The PDK used here is IHP SG13G2 with a modified .lib file: the timing, capacitance and power values were changed, while the .lef, .gds and wire RC files are unchanged. All results below are for the modified .lib, and differ from what the original PDK gives.

### src/rtl/sseg_serial_ctrl.sv
// Serial seven-segment driver: shifts one segment byte per digit over
// a data/clock/latch 3-wire link to external shift-register boards.
module sseg_serial_ctrl #(
   parameter int NUM_DIGITS     = 8,
   parameter int REFRESH_DIV    = 200000,
   parameter int BIT_PERIOD     = 4,
   parameter int SEG_ACTIVE_LOW = 0,
   parameter int FAST_UPDATE    = 1
) (
   input  logic                    clk,
   input  logic                    rst_n,
   input  logic [4*NUM_DIGITS-1:0] din,
   input  logic [NUM_DIGITS-1:0]   dp,
   input  logic [NUM_DIGITS-1:0]   blank,
   input  logic                    raw_mode,
   input  logic [8*NUM_DIGITS-1:0] raw_seg,
   input  logic                    upd_valid,
   output logic                    upd_ready,
   output logic                    ss_dout,
   output logic                    ss_clk,
   output logic                    ss_en,
   output logic                    busy,
   output logic                    frame_done
);

   localparam int NBITS = 8 * NUM_DIGITS;
   localparam int BW    = $clog2(NBITS);
   localparam int RW    = $clog2(REFRESH_DIV);
   localparam int PW    = $clog2(BIT_PERIOD);
   localparam int DW    = (NUM_DIGITS > 1) ? $clog2(NUM_DIGITS) : 1;

   localparam logic [RW-1:0] REF_LAST = RW'(REFRESH_DIV - 1);
   localparam logic [PW-1:0] PH_LAST  = PW'(BIT_PERIOD - 1);
   localparam logic [PW-1:0] PH_HALF  = PW'(BIT_PERIOD / 2);
   localparam logic [BW-1:0] BIT_LAST = BW'(NBITS - 1);

   typedef enum logic {IDLE, SHIFT} state_t;

   state_t                  state_q, state_d;
   logic [RW-1:0]           ref_q, ref_d;
   logic [PW-1:0]           ph_q, ph_d;
   logic [BW-1:0]           bit_q, bit_d;
   logic                    done_q, done_d;
   logic                    start;
   logic                    load;

   logic [4*NUM_DIGITS-1:0] din_q;
   logic [NUM_DIGITS-1:0]   dp_q;
   logic [NUM_DIGITS-1:0]   blank_q;
   logic                    raw_q;
   logic [8*NUM_DIGITS-1:0] raw_seg_q;

   logic [7:0]              seg_arr [NUM_DIGITS];
   logic [7:0]              seg;
   logic [DW-1:0]           dig;

   function automatic logic [6:0] hex7(input logic [3:0] n);
      unique case (n)
         4'h0: hex7 = 7'h3F;
         4'h1: hex7 = 7'h06;
         4'h2: hex7 = 7'h5B;
         4'h3: hex7 = 7'h4F;
         4'h4: hex7 = 7'h66;
         4'h5: hex7 = 7'h6D;
         4'h6: hex7 = 7'h7D;
         4'h7: hex7 = 7'h07;
         4'h8: hex7 = 7'h7F;
         4'h9: hex7 = 7'h6F;
         4'hA: hex7 = 7'h77;
         4'hB: hex7 = 7'h7C;
         4'hC: hex7 = 7'h39;
         4'hD: hex7 = 7'h5E;
         4'hE: hex7 = 7'h79;
         4'hF: hex7 = 7'h71;
      endcase
   endfunction

   assign load = (state_q == IDLE) && upd_valid;

   always_comb begin
      state_d = state_q;
      ref_d   = ref_q;
      ph_d    = ph_q;
      bit_d   = bit_q;
      done_d  = 1'b0;
      start   = 1'b0;
      unique case (state_q)
         IDLE: begin
            start = (ref_q == REF_LAST) ||
                    ((FAST_UPDATE != 0) && upd_valid);
            if (start) begin
               state_d = SHIFT;
               ref_d   = '0;
               ph_d    = '0;
               bit_d   = '0;
            end else begin
               ref_d = ref_q + 1'b1;
            end
         end
         SHIFT: begin
            if (ph_q == PH_LAST) begin
               ph_d = '0;
               if (bit_q == BIT_LAST) begin
                  state_d = IDLE;
                  ref_d   = '0;
                  done_d  = 1'b1;
               end else begin
                  bit_d = bit_q + 1'b1;
               end
            end else begin
               ph_d = ph_q + 1'b1;
            end
         end
         default: state_d = IDLE;
      endcase
   end

   always_ff @(posedge clk or negedge rst_n) begin
      if (!rst_n) begin
         state_q <= IDLE;
         ref_q   <= '0;
         ph_q    <= '0;
         bit_q   <= '0;
         done_q  <= 1'b0;
      end else begin
         state_q <= state_d;
         ref_q   <= ref_d;
         ph_q    <= ph_d;
         bit_q   <= bit_d;
         done_q  <= done_d;
      end
   end

   // Display stays dark until the first update arrives.
   always_ff @(posedge clk or negedge rst_n) begin
      if (!rst_n) begin
         din_q     <= '0;
         dp_q      <= '0;
         blank_q   <= '1;
         raw_q     <= 1'b0;
         raw_seg_q <= '0;
      end else if (load) begin
         din_q     <= din;
         dp_q      <= dp;
         blank_q   <= blank;
         raw_q     <= raw_mode;
         raw_seg_q <= raw_seg;
      end
   end

   always_comb begin
      for (int d = 0; d < NUM_DIGITS; d++) begin
         if (raw_q)
            seg_arr[d] = raw_seg_q[8*d +: 8];
         else
            seg_arr[d] = {dp_q[d], hex7(din_q[4*d +: 4])};
         if (blank_q[d])
            seg_arr[d] = 8'h00;
         if (SEG_ACTIVE_LOW != 0)
            seg_arr[d] = ~seg_arr[d];
      end
   end

   assign dig = DW'(bit_q >> 3);
   assign seg = seg_arr[dig];

   // All pin outputs decode registered state only.
   assign ss_dout    = (state_q == SHIFT) && seg[~bit_q[2:0]];
   assign ss_clk     = (state_q == IDLE) || (ph_q >= PH_HALF);
   assign ss_en      = (state_q == IDLE);
   assign busy       = (state_q == SHIFT);
   assign upd_ready  = (state_q == IDLE);
   assign frame_done = done_q;

endmodule
### config.mk
export PLATFORM = ihp-sg13g2
export DESIGN_NAME = sseg_serial_ctrl
export DESIGN_NICKNAME = d
export VERILOG_FILES = /design/src/rtl/sseg_serial_ctrl.sv
export SDC_FILE = /design/constraint.sdc
export NUM_CORES = 1
export LEC_CHECK = 0
export BUFFER_PORTS_ARGS = -buffer_cell sg13g2_buf_4
export CELL_PAD_IN_SITES_DETAIL_PLACEMENT = 0
export CELL_PAD_IN_SITES_GLOBAL_PLACEMENT = 2
export CORE_MARGIN = 25
export CORE_UTILIZATION = 39
export DETAILED_ROUTE_END_ITERATION = 8
export GPL_ROUTABILITY_DRIVEN = 0
export LIB_FILES = /design/modified/sg13g2_stdcell_typ_1p20V_25C.lib
export PLACE_DENSITY_LB_ADDON = 0.1
export SYNTH_ARGS = -nofsm -noshare
export SYNTH_HDL_FRONTEND = slang
export SYNTH_SLANG_ARGS = --single-unit
export TNS_END_PERCENT = 10
### constraint.sdc
create_clock -name clk -period 1.8 [get_ports clk]
set_input_delay 0.09 -clock clk [delete_from_list [all_inputs] [get_ports clk]]
set_output_delay 0.09 -clock clk [all_outputs]
set_load 0.1 [all_outputs]
### ihp-sg13g2_excerpts/config.mk
# Some lines of ihp-sg13g2/config.mk
# A value set with ?= is a default, which the design's own settings replace.
export DONT_USE_CELLS += \
sg13g2_lgcp_1 \
sg13g2_sighold \
sg13g2_slgcp_1 \
sg13g2_dfrbp_2
export MIN_ROUTING_LAYER    ?= Metal2
export MAX_ROUTING_LAYER    ?= Metal5
### ihp-sg13g2_excerpts/tech.lef
# Some lines of ihp-sg13g2/lef/sg13g2_tech.lef
LAYER Metal1
  TYPE ROUTING ;
  DIRECTION HORIZONTAL ;
  PITCH 0.42 ;
  WIDTH 0.16 ;
END Metal1
LAYER Metal2
  TYPE ROUTING ;
  DIRECTION VERTICAL ;
  PITCH 0.48 ;
  WIDTH 0.20 ;
END Metal2
LAYER Metal3
  TYPE ROUTING ;
  DIRECTION HORIZONTAL ;
  PITCH 0.42 ;
  WIDTH 0.20 ;
END Metal3
LAYER Metal4
  TYPE ROUTING ;
  DIRECTION VERTICAL ;
  PITCH 0.48 ;
  WIDTH 0.20 ;
END Metal4
LAYER Metal5
  TYPE ROUTING ;
  DIRECTION HORIZONTAL ;
  PITCH 0.42 ;
  WIDTH 0.20 ;
END Metal5
# Some lines of ihp-sg13g2/lef/sg13g2_stdcell.lef
SITE CoreSite
  CLASS CORE ;
  SIZE 0.48 BY 3.78 ;
END CoreSite
### ihp-sg13g2_excerpts/setRC.tcl
# Some lines of ihp-sg13g2/setRC.tcl
# Resistance in kohm and capacitance in pF, per um of wire. Final timing uses extracted values instead.
set_layer_rc -layer Metal2 -resistance 2.53519E-03 -capacitance 1.69121E-04
set_layer_rc -layer Metal3 -resistance 1.54329E-03 -capacitance 1.82832E-04
set_layer_rc -layer Metal4 -resistance 6.31424E-04 -capacitance 1.66454E-04
set_layer_rc -layer Metal5 -resistance 6.84051E-04 -capacitance 8.57431E-05
set_wire_rc -signal -resistance 2.07259E-03 -capacitance 1.73072E-04
set_wire_rc -clock -resistance 2.48603E-03 -capacitance 1.44812E-04
### ihp-sg13g2_excerpts/modified/cells.lib
/* modified .lib: these are not the original PDK's values */
/* An excerpt, not the whole library; the values are the modified ones that the flow read. It holds,
   for a selection of cell families, the type with the most total area after synthesis of run 1.
   Some cells of the worst setup path after synthesis of run 1 are included. Delay tables are given
   for some arcs of that path, cut to the rows and columns near its slews and loads. Of an arc's
   conditions, only those that set its delay on the path are kept. Further tables are examples, with
   their first few index points only. Everything else is left out. */
/* /design/modified/sg13g2_stdcell_typ_1p20V_25C.lib (modified) */
library (sg13g2_stdcell_typ_1p20V_25C) {
  delay_model : table_lookup;
  capacitive_load_unit (1,pf);
  leakage_power_unit : "1pW";
  time_unit : "1ns";
  voltage_unit : "1V";
  nom_voltage : 1.2;
  power_lut_template (POWER_7x7ds1) {
    variable_1 : input_transition_time;
    variable_2 : total_output_net_capacitance;
  }
  lu_table_template (TIMING_DELAY_7x7ds1) {
    variable_1 : input_net_transition;
    variable_2 : total_output_net_capacitance;
  }
  power_lut_template (passive_POWER_7x1ds1) {
    variable_1 : input_transition_time;
  }
  cell (sg13g2_a21oi_1) {
    area : 9.072;
    cell_leakage_power : 92.7264;
    pin (Y) {
      direction : "output";
      function : "!((A1*A2)+B1)";
    }
    pin (A1) {
      direction : "input";
      capacitance : 0.0022303;
      rise_capacitance : 0.00220958;
      fall_capacitance : 0.00225102;
    }
    pin (A2) {
      direction : "input";
      capacitance : 0.00225662;
      rise_capacitance : 0.00229091;
      fall_capacitance : 0.00222234;
    }
    pin (B1) {
      direction : "input";
      capacitance : 0.00212993;
      rise_capacitance : 0.00218211;
      fall_capacitance : 0.00207776;
    }
  }
  cell (sg13g2_a221oi_1) {
    area : 14.5152;
    pin (Y) {
      direction : "output";
      function : "!((A1*A2)+(B1*B2)+C1)";
      timing () {
        related_pin : "B1";
        timing_sense : negative_unate;
        timing_type : combinational;
        when : "(A1 * !A2 * B2 * !C1)";
        cell_rise (TIMING_DELAY_7x7ds1) {
          index_1 ("0.0186, 0.0966");
          index_2 ("0.001, 0.0234");
          values ( \
            "0.10307, 0.319931", \
            "0.131873, 0.352026" \
          );
        }
      }
    }
    pin (A1) {
      direction : "input";
      capacitance : 0.00219525;
      rise_capacitance : 0.00217652;
      fall_capacitance : 0.00221397;
    }
    pin (A2) {
      direction : "input";
      capacitance : 0.00222183;
      rise_capacitance : 0.00225756;
      fall_capacitance : 0.0021861;
    }
    pin (B1) {
      direction : "input";
      capacitance : 0.00216415;
      rise_capacitance : 0.002158;
      fall_capacitance : 0.00217031;
    }
    pin (B2) {
      direction : "input";
      capacitance : 0.00223524;
      rise_capacitance : 0.00228308;
      fall_capacitance : 0.0021874;
    }
    pin (C1) {
      direction : "input";
      capacitance : 0.00211337;
      rise_capacitance : 0.00217069;
      fall_capacitance : 0.00205604;
    }
  }
  cell (sg13g2_and2_1) {
    area : 9.072;
    cell_leakage_power : 92.1987;
    pin (X) {
      direction : "output";
      function : "(A*B)";
      timing () {
        related_pin : "A";
        timing_sense : positive_unate;
        timing_type : combinational;
        cell_rise (TIMING_DELAY_7x7ds1) {
          index_1 ("0.0186, 0.0966");
          index_2 ("0.001, 0.0234, 0.039");
          values ( \
            "0.0510491, 0.104013, 0.137664", \
            "0.0758351, 0.129549, 0.163141" \
          );
        }
      }
    }
    pin (A) {
      direction : "input";
      capacitance : 0.00203405;
      rise_capacitance : 0.0020355;
      fall_capacitance : 0.00203259;
    }
    pin (B) {
      direction : "input";
      capacitance : 0.0020289;
      rise_capacitance : 0.0020716;
      fall_capacitance : 0.00198619;
    }
  }
  cell (sg13g2_buf_1) {
    area : 7.2576;
    cell_leakage_power : 141.206;
    pin (X) {
      direction : "output";
      function : "A";
      timing () {
        related_pin : "A";
        timing_sense : positive_unate;
        timing_type : combinational;
        cell_rise (TIMING_DELAY_7x7ds1) {
          index_1 ("0.0186, 0.0966");
          index_2 ("0.001, 0.0234, 0.039");
          values ( \
            "0.053677, 0.12454, 0.171602", \
            "0.0896122, 0.161166, 0.208305" \
          );
        }
      }
    }
    pin (A) {
      direction : "input";
      capacitance : 0.00190125;
      rise_capacitance : 0.00192589;
      fall_capacitance : 0.0018766;
    }
  }
  cell (sg13g2_dfrbpq_1) {
    area : 48.9888;
    cell_leakage_power : 306.31;
    pin (Q) {
      direction : "output";
      function : "IQ";
      timing () {
        related_pin : "CLK";
        timing_sense : non_unate;
        timing_type : rising_edge;
        cell_rise (TIMING_DELAY_7x7ds1) {
          index_1 ("0.0186, 0.0966");
          index_2 ("0.001, 0.0234");
          values ( \
            "0.132865, 0.188323", \
            "0.164801, 0.220747" \
          );
        }
      }
    }
    pin (CLK) {
      direction : "input";
      capacitance : 0.00304665;
      rise_capacitance : 0.00326629;
      fall_capacitance : 0.0027904;
      internal_power () {
        rise_power (passive_POWER_7x1ds1) {
          index_1 ("0.0186, 0.0966");
          values ( \
            "0.0199947, 0.0192955" \
          );
        }
      }
    }
    pin (D) {
      direction : "input";
      capacitance : 0.00156158;
      rise_capacitance : 0.00155048;
      fall_capacitance : 0.00157269;
    }
    pin (RESET_B) {
      direction : "input";
      capacitance : 0.00559533;
      rise_capacitance : 0.00560625;
      fall_capacitance : 0.00558622;
    }
    ff (IQ,IQN) {
      clear : "RESET_B'";
      clocked_on : "CLK";
      next_state : "D";
    }
  }
  cell (sg13g2_inv_1) {
    area : 5.4432;
    cell_leakage_power : 78.754;
    pin (Y) {
      direction : "output";
      function : "!(A)";
      timing () {
        related_pin : "A";
        timing_sense : negative_unate;
        timing_type : combinational;
        cell_rise (TIMING_DELAY_7x7ds1) {
          index_1 ("0.0186, 0.0966");
          index_2 ("0.001, 0.0234");
          values ( \
            "0.0180969, 0.0747093", \
            "0.0350534, 0.112094" \
          );
        }
      }
    }
    pin (A) {
      direction : "input";
      capacitance : 0.00283878;
      rise_capacitance : 0.00289001;
      fall_capacitance : 0.00278755;
    }
  }
  cell (sg13g2_mux2_1) {
    area : 18.144;
    cell_leakage_power : 285.753;
    pin (X) {
      direction : "output";
      function : "(!S*A0)+(S*A1)";
      timing () {
        related_pin : "A0";
        timing_sense : positive_unate;
        timing_type : combinational;
        cell_rise (TIMING_DELAY_7x7ds1) {
          index_1 ("0.0186, 0.0966, 0.174");
          index_2 ("0.001, 0.0234, 0.039");
          values ( \
            "0.06221, 0.117818, 0.152772", \
            "0.0901744, 0.146045, 0.181074", \
            "0.109204, 0.165778, 0.20092" \
          );
        }
      }
      internal_power () {
        related_pin : "S";
        rise_power (POWER_7x7ds1) {
          index_1 ("0.0186, 0.0966");
          index_2 ("0.001, 0.0234, 0.039");
          values ( \
            "0.0148859, 0.0155101, 0.0155552", \
            "0.0147361, 0.0153286, 0.0154244" \
          );
        }
      }
    }
    pin (A0) {
      direction : "input";
      capacitance : 0.00305861;
      rise_capacitance : 0.00310531;
      fall_capacitance : 0.00301189;
    }
    pin (A1) {
      direction : "input";
      capacitance : 0.00317307;
      rise_capacitance : 0.00321959;
      fall_capacitance : 0.00312655;
    }
    pin (S) {
      direction : "input";
      capacitance : 0.00555534;
      rise_capacitance : 0.00560625;
      fall_capacitance : 0.00550443;
    }
  }
  cell (sg13g2_nand2_1) {
    area : 7.2576;
    cell_leakage_power : 55.247;
    pin (Y) {
      direction : "output";
      function : "!(A*B)";
    }
    pin (A) {
      direction : "input";
      capacitance : 0.00210673;
      rise_capacitance : 0.00213718;
      fall_capacitance : 0.00207628;
    }
    pin (B) {
      direction : "input";
      capacitance : 0.00217403;
      rise_capacitance : 0.0022601;
      fall_capacitance : 0.00208795;
    }
  }
  cell (sg13g2_nand3_1) {
    area : 9.072;
    pin (Y) {
      direction : "output";
      function : "!(A*B*C)";
      timing () {
        related_pin : "C";
        timing_sense : negative_unate;
        timing_type : combinational;
        cell_fall (TIMING_DELAY_7x7ds1) {
          index_1 ("0.0186, 0.0966, 0.174");
          index_2 ("0.001, 0.0234, 0.039");
          values ( \
            "0.0405773, 0.136684, 0.202665", \
            "0.058854, 0.158872, 0.225206", \
            "0.0709212, 0.17763, 0.244838" \
          );
        }
      }
    }
    pin (A) {
      direction : "input";
      capacitance : 0.00210223;
      rise_capacitance : 0.00212849;
      fall_capacitance : 0.00207597;
    }
    pin (B) {
      direction : "input";
      capacitance : 0.00219693;
      rise_capacitance : 0.00227388;
      fall_capacitance : 0.00211997;
    }
    pin (C) {
      direction : "input";
      capacitance : 0.00217479;
      rise_capacitance : 0.00226318;
      fall_capacitance : 0.00208641;
    }
  }
  cell (sg13g2_nor2_1) {
    area : 7.2576;
    cell_leakage_power : 85.4112;
    pin (Y) {
      direction : "output";
      function : "!(A+B)";
      timing () {
        related_pin : "A";
        timing_sense : negative_unate;
        timing_type : combinational;
        cell_rise (TIMING_DELAY_7x7ds1) {
          index_1 ("0.0186, 0.0966");
          index_2 ("0.001, 0.0234, 0.039");
          values ( \
            "0.0302025, 0.1245, 0.189141", \
            "0.0472396, 0.146909, 0.211767" \
          );
        }
      }
    }
    pin (A) {
      direction : "input";
      capacitance : 0.00276702;
      rise_capacitance : 0.00274108;
      fall_capacitance : 0.00279295;
    }
    pin (B) {
      direction : "input";
      capacitance : 0.00265634;
      rise_capacitance : 0.00272342;
      fall_capacitance : 0.00258926;
    }
  }
  cell (sg13g2_o21ai_1) {
    area : 9.072;
    cell_leakage_power : 91.1808;
    pin (Y) {
      direction : "output";
      function : "!((A1+A2)*B1)";
      timing () {
        related_pin : "A2";
        timing_sense : negative_unate;
        timing_type : combinational;
        cell_fall (TIMING_DELAY_7x7ds1) {
          index_1 ("0.0966, 0.174");
          index_2 ("0.001, 0.0234");
          values ( \
            "0.0681965, 0.183928", \
            "0.0820457, 0.215441" \
          );
        }
      }
      internal_power () {
        related_pin : "B1";
        rise_power (POWER_7x7ds1) {
          index_1 ("0.0186, 0.0966");
          index_2 ("0.001, 0.0234");
          values ( \
            "0.00264099, 0.00344187", \
            "0.00240182, 0.0030738" \
          );
        }
      }
    }
    pin (A1) {
      direction : "input";
      capacitance : 0.00256238;
      rise_capacitance : 0.00263278;
      fall_capacitance : 0.00249198;
    }
    pin (A2) {
      direction : "input";
      capacitance : 0.00253886;
      rise_capacitance : 0.00268093;
      fall_capacitance : 0.00239678;
    }
    pin (B1) {
      direction : "input";
      capacitance : 0.00243932;
      rise_capacitance : 0.00250771;
      fall_capacitance : 0.00237093;
    }
  }
  cell (sg13g2_or4_1) {
    area : 14.5152;
    cell_leakage_power : 95.5639;
    pin (X) {
      direction : "output";
      function : "(A+B+C+D)";
      timing () {
        related_pin : "C";
        timing_sense : positive_unate;
        timing_type : combinational;
        cell_rise (TIMING_DELAY_7x7ds1) {
          index_1 ("0.0186, 0.0966, 0.174, 0.3294");
          index_2 ("0.001, 0.0234");
          values ( \
            "0.0537312, 0.110712", \
            "0.0873536, 0.144924", \
            "0.10961, 0.168264", \
            "0.141648, 0.202774" \
          );
        }
      }
    }
    pin (A) {
      direction : "input";
      capacitance : 0.00222555;
      rise_capacitance : 0.00223688;
      fall_capacitance : 0.00221422;
    }
    pin (B) {
      direction : "input";
      capacitance : 0.00214755;
      rise_capacitance : 0.00217774;
      fall_capacitance : 0.00211737;
    }
    pin (C) {
      direction : "input";
      capacitance : 0.00211938;
      rise_capacitance : 0.00216322;
      fall_capacitance : 0.00207554;
    }
    pin (D) {
      direction : "input";
      capacitance : 0.00204877;
      rise_capacitance : 0.00213845;
      fall_capacitance : 0.00195909;
    }
  }
  cell (sg13g2_xnor2_1) {
    area : 14.5152;
    cell_leakage_power : 140.232;
    pin (Y) {
      direction : "output";
      function : "!(A^B)";
      timing () {
        related_pin : "A";
        timing_sense : non_unate;
        timing_type : combinational;
        cell_rise (TIMING_DELAY_7x7ds1) {
          index_1 ("0.0186, 0.0966, 0.174");
          index_2 ("0.001, 0.0234");
          values ( \
            "0.0582038, 0.199464", \
            "0.0876734, 0.233884", \
            "0.105981, 0.263613" \
          );
        }
      }
    }
    pin (A) {
      direction : "input";
      capacitance : 0.00494718;
      rise_capacitance : 0.00497638;
      fall_capacitance : 0.00491797;
    }
    pin (B) {
      direction : "input";
      capacitance : 0.00447771;
      rise_capacitance : 0.00449646;
      fall_capacitance : 0.00445897;
    }
  }
}
The following results are with the modified .lib, not the original.
**Cells and area after synthesis of run 1, for the excerpt's cell types**

Cells by type:

| cell type | count | area (sq um) |
|---|---|---|
| dfrbpq_1 | 141 | 6907.4 |
| mux2_1 | 102 | 1850.7 |
| o21ai_1 | 107 | 970.7 |
| buf_1 | 82 | 595.1 |
| a21oi_1 | 57 | 517.1 |
| nor2_1 | 61 | 442.7 |
| a221oi_1 | 30 | 435.5 |
| nand2_1 | 58 | 420.9 |
| and2_1 | 24 | 217.7 |
| inv_1 | 32 | 174.2 |
| nand3_1 | 15 | 136.1 |
| xnor2_1 | 5 | 72.6 |
| or4_1 | 4 | 58.1 |
| other types (19) | 218 | 2551.2 |
| total | 936 | 15350.0 |

**Cell delays on the worst setup path before layout of run 1**

OpenSTA, ideal clock, no wires.

- Path type: reg2out
- Launch clock arrival: 0.0000 ns

Arc by arc:

| cell type | timing arc | edges | slew at the input (ns) | fanout | load capacitance (pF) | arc delay (ns) |
|---|---|---|---|---|---|---|
| dfrbpq_1 | CLK->Q | rise->rise | 0.0000 | 1 | 0.0019 | 0.1275 |
| buf_1 | A->X | rise->rise | 0.0176 | 7 | 0.0187 | 0.1093 |
| buf_1 | A->X | rise->rise | 0.0919 | 10 | 0.0275 | 0.1712 |
| o21ai_1 | A1->Y | rise->fall | 0.1300 | 1 | 0.0022 | 0.0938 |
| a221oi_1 | B1->Y | fall->rise | 0.0497 | 1 | 0.0022 | 0.1259 |
| or4_1 | C->X | rise->rise | 0.1066 | 1 | 0.0023 | 0.0935 |
| nand3_1 | C->Y | rise->fall | 0.0206 | 1 | 0.0022 | 0.0461 |
| a221oi_1 | A2->Y | fall->rise | 0.0316 | 1 | 0.0027 | 0.1497 |
| o21ai_1 | A2->Y | rise->fall | 0.1132 | 1 | 0.0021 | 0.0769 |
| a21oi_1 | B1->Y | fall->rise | 0.0462 | 1 | 0.1000 | 0.6848 |

- Data arrival time: 1.6788 ns
- Data required time: 1.7100 ns
- Setup slack: 0.0312 ns

The following results are with the modified .lib, not the original.
==> results of run 1 <==
[per-stage QoR]
step	setup slack, ns	power, mW
floorplan	0.0312	16.3
global placement	0.0936	17.7
detailed placement	0.0472	17.7
CTS	-0.0736	22.7
global route	-0.171	23.7
finish	-0.0645	22.8
[kinds of logic (layout without fill, tap and decap cells)]
group	after synthesis	count (layout)	share of synthesized area, %
mux	107	107	13.3
buf+inv	130	465	7.07
simple gates	296	296	16.9
flops	141	141	45.0
xor+xnor	9	9	0.851
compound gates	253	253	16.9
[layer usage]
metal	GRT usage [%]	part of all wire, %	routed length, um	vias to the layer above
Metal3	14.5	49	18700	107
Metal1	-	-	-	4104
Metal2	18.4	49	18600	3536
Metal4	0	1.8	670	0
Metal5	0	0	0	-
[flip-flops by register name, indices dropped and copies added (netlist names)]
register / cells
raw_seg_q: 64
din_q: 32
ref_q: 18
blank_q: 8
dp_q: 8
bit_q: 6
ph_q: 2
busy: 1
frame_done: 1
raw_q: 1
[power by group]
| group | switching (mW) | internal (mW) |
|---|---|---|
| Sequential | 0.837 | 11.0 |
| Combinational | 2.52 | 3.84 |
| Clock | 1.11 | 3.47 |
[repair_timing]
action / 4_1_cts / 5_1_grt
setup buffers: 4 / 13
setup endpoints to repair: 1 / 1
endpoints found under the hold margin: 115 / 0
hold buffers: 114 / 0
pin swaps: 12 / 14
resized for setup: 36 / 21
[cell usage in the layout (no fill, tap or decap), types with 54 or more instances in the layout]
cell                    n
sg13g2_buf_1          106
sg13g2_nand2_1         57
sg13g2_dfrbpq_1       130
sg13g2_buf_4          136
sg13g2_o21ai_1        107
sg13g2_dlygate4sd3_1  114
sg13g2_a21oi_1         54
sg13g2_mux2_1         102
sg13g2_nor2_1          61
[how the worst max path moves through the flow]
stage | from | endpoint | slack, ns | cells past startpoint
finish | bit_q[3] | ss_dout | -0.06 | 9
global route | din_q[19] | ss_dout | -0.17 | 11
CTS | din_q[26] | ss_dout | -0.07 | 10
detailed placement | bit_q[3] | ss_dout | 0.05 | 12
global placement | bit_q[3] | ss_dout | 0.09 | 11
floorplan | din_q[2] | ss_dout | 0.03 | 9
[final cells by class]
cell class,count,area share (%)
clock buffer,62,8.05
inverter,32,0.872
multi-input combinational,665,35.2
sequential,141,33.0
timing repair buffer,371,22.9
[worst max-delay path: cells and delay by family, from the launching register on]
family | cells | cell delay (ns)
DFF | 1 | 0.19
buffers and inverters | 2 | 0.27
AOI/OAI and AO/OA | 3 | 0.47
muxes | 1 | 0.20
and+or+nand+nor | 3 | 0.26
==> results by stage, run 1 <==
Synthesis:
- Sorting the synthesized cells by area gives the leading types as sg13g2_dfrbpq_1, sg13g2_mux2_1, sg13g2_o21ai_1.
- A synthesized cell averages roughly 16 um2.
- In this run the biggest area consumer among cell types represents 45.0% of the synthesized area.
- The most instantiated library cell after synthesis is sg13g2_dfrbpq_1.
- Ranked by instance count, the synthesized netlist is headed by sg13g2_dfrbpq_1, sg13g2_o21ai_1, sg13g2_mux2_1.
- The largest total area in the synthesized netlist belongs to sg13g2_dfrbpq_1.
- The synthesized netlist net count is 1052.
- Synthesis instantiated 32 different standard cells from the library.
- Of the synthesized area, sequential elements account for between 40 and 50%.
- The area of the mapped netlist is approximately 15000 um2.
- Synthesis handed over a netlist of about 940 instances.
- For this run, the number of Yosys warnings is 1.
- After synthesis the netlist holds a flip-flop and latch count of about 140.
- For this run, the leading register cell type out of synthesis is sg13g2_dfrbpq_1.

Clock network:
- The number of clock buffers inserted by TritonCTS is roughly 50.
- In this run the clock root is driven by a sg13g2_buf_8.
- After clock tree synthesis, the clock-pin slew on the worst setup and hold paths is 0.03 ns.
- The H-tree was split into 5 levels.
- The count of clock tree sinks is 141.
- The clock latency on the worst-skew pair is 0.38 ns.
- The buffer depth of the longest clock path is 3.
- TritonCTS built the clock tree.

Placement:
- The number of I/O port buffers is 121.
- The placed instance area is ~17000 um2.
- The number of placed instances, taps included, is around 1100.
- Detailed placement ended at an HPWL of ~30000 um.

Timing:
- The final critical-path required period is 1.86 ns.
- The measured slew at the worst slew-check pin is around 0.27 ns.
- The max-slew violation count is 0.
- The number of max-fanout violations in the final report is 1.
- In the finished design, the share of the clock period the worst path needs comes to 104%.
- Setup repair after global routing could not meet its margin everywhere.
- In this run the tightest slew margin relative to its limit is around nine tenths.
- Setup total negative slack on the finished layout was measured at -0.0645 ns.
- The worst slack on hold paths is ~0.13 ns.
- The hold violation count in the final report was 0.
- The worst clock skew on the final layout is a little under 0.008 ns.
- The timing-limited maximum frequency is 536 MHz.
- The final critical-path setup slack is -0.0645 ns.
- Setup violations remaining at the end of the flow were counted as 1.

GRT:
- The first global-routing pass estimated roughly 58000 um of wire.
- After global routing the overflow that remains totals 0.
- The number of antenna violations at the first check in global routing is 0.
- Global routing used slightly above 8% of the available tracks.
- The number of global-route vias before repair is about 8400.
- The pin count of the biggest net entering global routing is 17.

Critical path:
- The critical path class is reg2out.
- In this run the critical register-to-register path is launched from bit_q[0].
- The setup slack of the most critical reg-to-reg path is 0.42 ns.
- Data on the critical path is required at its endpoint by 1.71 ns.
- The largest single stage delay on the critical path is about 0.24 ns.
- The endpoint of the lowest-slack register-to-register path is ref_q[9].
- STA classifies the critical path startpoint as a flop.
- For this design, the slowest cell found on the critical path is sg13g2_a22oi_1.
- The maximum net fanout on the critical path is 8.
- The logic depth of the worst register-to-register path is 9.
- The arrival time of data at the critical path endpoint is 1.77 ns.
- The critical path goes through and2_1 > buf_2 > a22oi_1 > mux4_1 > nor3_1 > or4_1 > o21ai_1 > a21oi_2 > buf_8.
- The category of the worst setup path capture point is a primary output.

Detailed routing:
- The via count normalized by instance count is approximately 6.1.
- The detail route stage leaves a number of antenna-violating nets equal to 0.
- After detailed routing, the total wire length is ~38000 um.
- The first TritonRoute pass finished after 4 iterations.
- The routed layout has 7747 vias.
- The violation count after the first detailed-routing iteration is just under 300.
- The routed length per placed instance is 29.9 um.
- The remaining design rule violation count is 0.

Cells and area:
- The footprint of the flip-flops and latches is 6930 um2.
- After routing the design area is about 21000 um2.
- Summing all multi-input logic gate instances after layout gives 7400 um2.
- The share of the core filled with cells in the final layout is a little over half.
- The area growth from synthesis to layout is 36.9%.
- 0 antenna diodes ended up in the layout.
- The share of post-route cells with drive strength above 1 is 18.9%.
- The number of cells in the finished layout apart from fillers is about 1300.
- For this run, the post-layout net count is ~1400.
- The number of filler instances in the final layout is roughly 2100.

Floorplanning:
- The flow inserted 0 tap cells.
- The die outline width is 248 um.
- The core footprint is between 30000 and 40000 um2.
- The starting density of the core is roughly 39%.
- between 100 and 150 I/O pins were placed.
- The die outline area is just over 60000 um2.
- The die height is 248 um.
- The count of standard-cell rows is 52.

Worst hold path:
- The worst min-delay path category is in2async.

Run status:
- The flow ran to the end, but the final reports show violations.
- The final reports fail on max-fanout violations, negative setup slack.

Power and ir drop:
- The power density relative to cell area is ~1100 nW/um2.
- The maximum VDD drop is roughly 19000 uV.
- For this design the static power due to leakage is 1420 nW.

Run:
- The count of maximum capacitance violations is 0.
Power figures use the tool's default switching activity.
==> inputs of run 2 (changes only) <==
--- a/config.mk
+++ b/config.mk
@@ -5,12 +5,12 @@
 export SDC_FILE = /design/constraint.sdc
 export NUM_CORES = 1
 export LEC_CHECK = 0
-export BUFFER_PORTS_ARGS = -buffer_cell sg13g2_buf_4
 export CELL_PAD_IN_SITES_DETAIL_PLACEMENT = 0
 export CELL_PAD_IN_SITES_GLOBAL_PLACEMENT = 2
 export CORE_MARGIN = 25
-export CORE_UTILIZATION = 39
+export CORE_UTILIZATION = 42
 export DETAILED_ROUTE_END_ITERATION = 8
+export DONT_BUFFER_PORTS = 1
 export GPL_ROUTABILITY_DRIVEN = 0
 export LIB_FILES = /design/modified/sg13g2_stdcell_typ_1p20V_25C.lib
 export PLACE_DENSITY_LB_ADDON = 0.1
The following results are with the modified .lib, not the original.
==> run 2 against run 1 <==
Net effect: the run ends with negative hold slack, max-fanout violations, negative setup slack unresolved; core utilization fell by 1.2 points; fmax down 1.1%; total power shrank 0.96%; critical endpoint unchanged.
==> results by stage, run 2 (synthesized netlist as in run 1, its figures left out) <==
Clock network:
- The clock latency on the worst-skew pair is 0.38 ns (about the same).
- The cell at the root of the clock tree is sg13g2_buf_8 (unchanged).
- The number of hold-repair buffers added at the cts stage is 115 (was 114).
- The number of H-tree levels is 5 (unchanged).
- The TritonCTS clock tree is done (unchanged).
- The clock transition at the registers of the reported paths was 0.03 ns (about the same).
- The count of clock tree sinks is 141 (unchanged).
- The buffer depth of the longest clock path is 3 (unchanged).
- The number of clock buffers inserted by TritonCTS came to 49 (unchanged).

GRT:
- The pin count of the biggest net entering global routing came to 142 (was 17).
- The first-pass GRT wire length is 56200 um (was 58000 um).
- The overall routing resource usage came to 8.43% (was 8.13%).
- The number of global-route vias before repair is 7961 (was 8379).
- The number of antenna violations at the first check in global routing was 0 (unchanged).
- The global route total overflow is 0 (unchanged).

Power and ir drop:
- The cell-internal power is 18.1 mW (was 18.3 mW).
- The leakage power of the design came to 1310 nW (was 1420 nW).
- The reported net switching power is 4.53 mW (was 4.47 mW).
- The switching fraction of total power is 20.1% (was 19.6%).
- The clock share of power came to 20.6% (was 20.1%).
- The maximum VDD drop is 12500 uV (was 19200 uV).
- The relative contribution of combinational cells to total power is 27.1% (was 27.9%).
- The power density relative to cell area is 1190 nW/um2 (was 1090 nW/um2).
- The part of the total power dissipated in sequential elements is 52.3% (was 52.0%).

Timing:
- Unrepaired setup endpoints after global routing: yes (unchanged).
- The hold violation count in the final report came to 141 (was 0).
- The measured slew at the worst slew-check pin was 0.498 ns (was 0.268 ns).
- The final-report setup violation count is 1 (unchanged).
- The final critical-path setup slack is -0.0844 ns (was -0.0645 ns).
- The max-slew violation count is 0 (unchanged).
- The fraction of the cycle the final worst path needs is 105% (was 104%).
- The number of max-fanout violations in the final report is 1 (unchanged).
- The setup TNS after final layout is -0.0844 ns (was -0.0645 ns).
- The final critical-path required period is 1.88 ns (was 1.86 ns).
- The worst slack on hold paths is -0.192 ns (was 0.128 ns).
- The timing-limited maximum frequency was 531 MHz (was 536 MHz).
- The worst clock skew on the final layout is 0.00818 ns (was 0.00774 ns).
- The tightest slew margin relative to the limit was 80.2% (was 89.3%).

Critical path:
- The critical path startpoint category is a flop (unchanged).
- The category of the worst setup path capture point is a primary output (unchanged).
- The arrival time of data at the critical path endpoint is 1.79 ns (was 1.77 ns).
- Critical path, cell by cell: buf_8 > nand3b_1 > o21ai_1 > a221oi_1 > nor3_1 > o21ai_1 > nand4_1 > a221oi_1 > o21ai_1 > a21oi_2 > buf_8 (was and2_1 > buf_2 > a22oi_1 > mux4_1 > nor3_1 > or4_1 > o21ai_1 > a21oi_2 > buf_8).
- The critical path class is reg2out (unchanged).
- The most prevalent standard cell on the critical path is sg13g2_o21ai_1.
- The required time at the worst-slack endpoint is 1.71 ns (about the same).
- The cell type of the slowest stage on the worst timing path is sg13g2_a221oi_1 (was sg13g2_a22oi_1).
- The maximum net fanout on the critical path is 6 (was 8).
- The maximum cell stage delay along the critical path is 0.22 ns (was 0.24 ns).

Floorplanning:
- The die outline area was 58200 um2 (was 61700 um2).
- The tap cell count was 0 (unchanged).
- The starting density of the core is 42.6% (was 39.5%).
- The die height is 241 um (was 248 um).
- The die outline width is 241 um (was 248 um).
- The core footprint was 36000 um2 (was 38900 um2).
- The I/O pin count is 122 (unchanged).
- The count of standard-cell rows is 50 (was 52).

Cells and area:
- The relative area change from synthesis to final layout was 24.1% (was 36.9%).
- Most frequent cells in the layout: sg13g2_dfrbpq_1, sg13g2_dlygate4sd3_1, sg13g2_o21ai_1 (was sg13g2_buf_4, sg13g2_dfrbpq_1, sg13g2_dlygate4sd3_1).
- The share of post-route cells with drive strength above 1 is 10.1% (was 18.9%).
- Largest registers: raw_seg_q (64), din_q (32), ref_q (18) (unchanged).
- The register with the highest flop count was raw_seg_q (unchanged).
- The share of the core filled with cells in the final layout was 52.9% (was 54.1%).
- The most frequent standard cell in the layout excluding fill and tap cells is sg13g2_dfrbpq_1 (was sg13g2_buf_4).
- The flip-flop count of the largest register after layout was 64 (unchanged).
- The final antenna diode count is 0 (unchanged).
- The final net count was 1236 (was 1376).

Placement:
- The detailed placement HPWL is 27600 um (was 29900 um).
- The number of I/O port buffers came to 0 (was 121).
- The setup slack at placement is 0.0480 ns (was 0.0472 ns).

Run status:
- Status: complete, but fails checks (unchanged).
- Violated checks: negative hold slack, max-fanout violations, negative setup slack (was max-fanout violations, negative setup slack).

Detailed routing:
- The via count normalized by instance count is 6.65 (was 6.10).
- The wire length reported by the detailed router is 37200 um (was 38000 um).
- The residual antenna-violating net count after detailed routing is 0 (unchanged).
- The number of iterations in the first detailed-routing pass is 5 (was 4).
- The routed length per placed instance is 32.9 um (was 29.9 um).
- The routed via count came to 7523 (was 7747).
- The violation count after the first detailed-routing iteration is 350 (was 298).
- The remaining design rule violation count came to 0 (unchanged).

Worst hold path:
- The worst min-delay path category is in2async (unchanged).

Run:
- The count of maximum capacitance violations is 0 (unchanged).
-- run 2: cell type report --
cell class                 instances  area [um2]
sequential                       141        6920
fill                            1965       17000
inverter                          32         178
timing repair buffer             231        2840
multi-input combinational        665        7420
clock buffer                      62        1690
-- run 2: timing repair --
action	in CTS	in global routing
pin swaps	6	11
setup buffers	4	4
endpoints found under the setup margin	1	1
resized for setup	19	17
endpoints found under the hold margin	220	110
-- run 2: critical path, delay by kind of cell, from the launching register on --
kind / cells / cell delay [ns]
AO/OA/AOI/OAI: 6 / 0.75
flip-flops: 1 / 0.18
buffers and inverters: 2 / 0.24
AND/OR/NAND/NOR: 3 / 0.24
-- run 2: worst paths after layout --
path / slack, ns / depth (start not counted) / end / startpoint
worst max-delay path: -0.08 / 11 / ss_dout / din_q[22]
worst min-delay path: -0.19 / 0 / ref_q[0] / rst_n
worst max register to register: 0.38 / 6 / raw_q / busy
worst min register to register: 0.24 / 2 / ref_q[17] / ref_q[17]
max in group asynchronous: 1.82 / 0 / raw_seg_q[34] / rst_n
min in group clk: 0.08 / 4 / blank_q[7] / upd_valid
-- run 2: power by group through the flow --
stage,logic [mW],registers (mW),clock network (mW)
global route,6.63,12.0,4.84
finish,6.12,11.8,4.65
CTS,5.99,11.8,4.67
global placement,5.57,11.9,0
detailed placement,5.62,11.9,0
floorplan,4.95,11.3,0
-- run 2: routing by layer --
layer   up-vias  wire [um]  share of wire (%)  track usage [%]
Metal1     3820          -                  -                -
Metal2     3554      18300                 49             19.5
Metal3      149      18300                 49             14.7
Metal4        0        677                1.8                0
Metal5        -          0                  0                0
-- run 2: per-stage QoR --
stage	cell area, um2	std cells	power (mW)
CTS	18900	1127	22.5
finish	19000	1131	22.6
global placement	15300	946	17.4
detailed placement	15300	946	17.5
floorplan	15400	936	16.3
global route	19000	1131	23.5
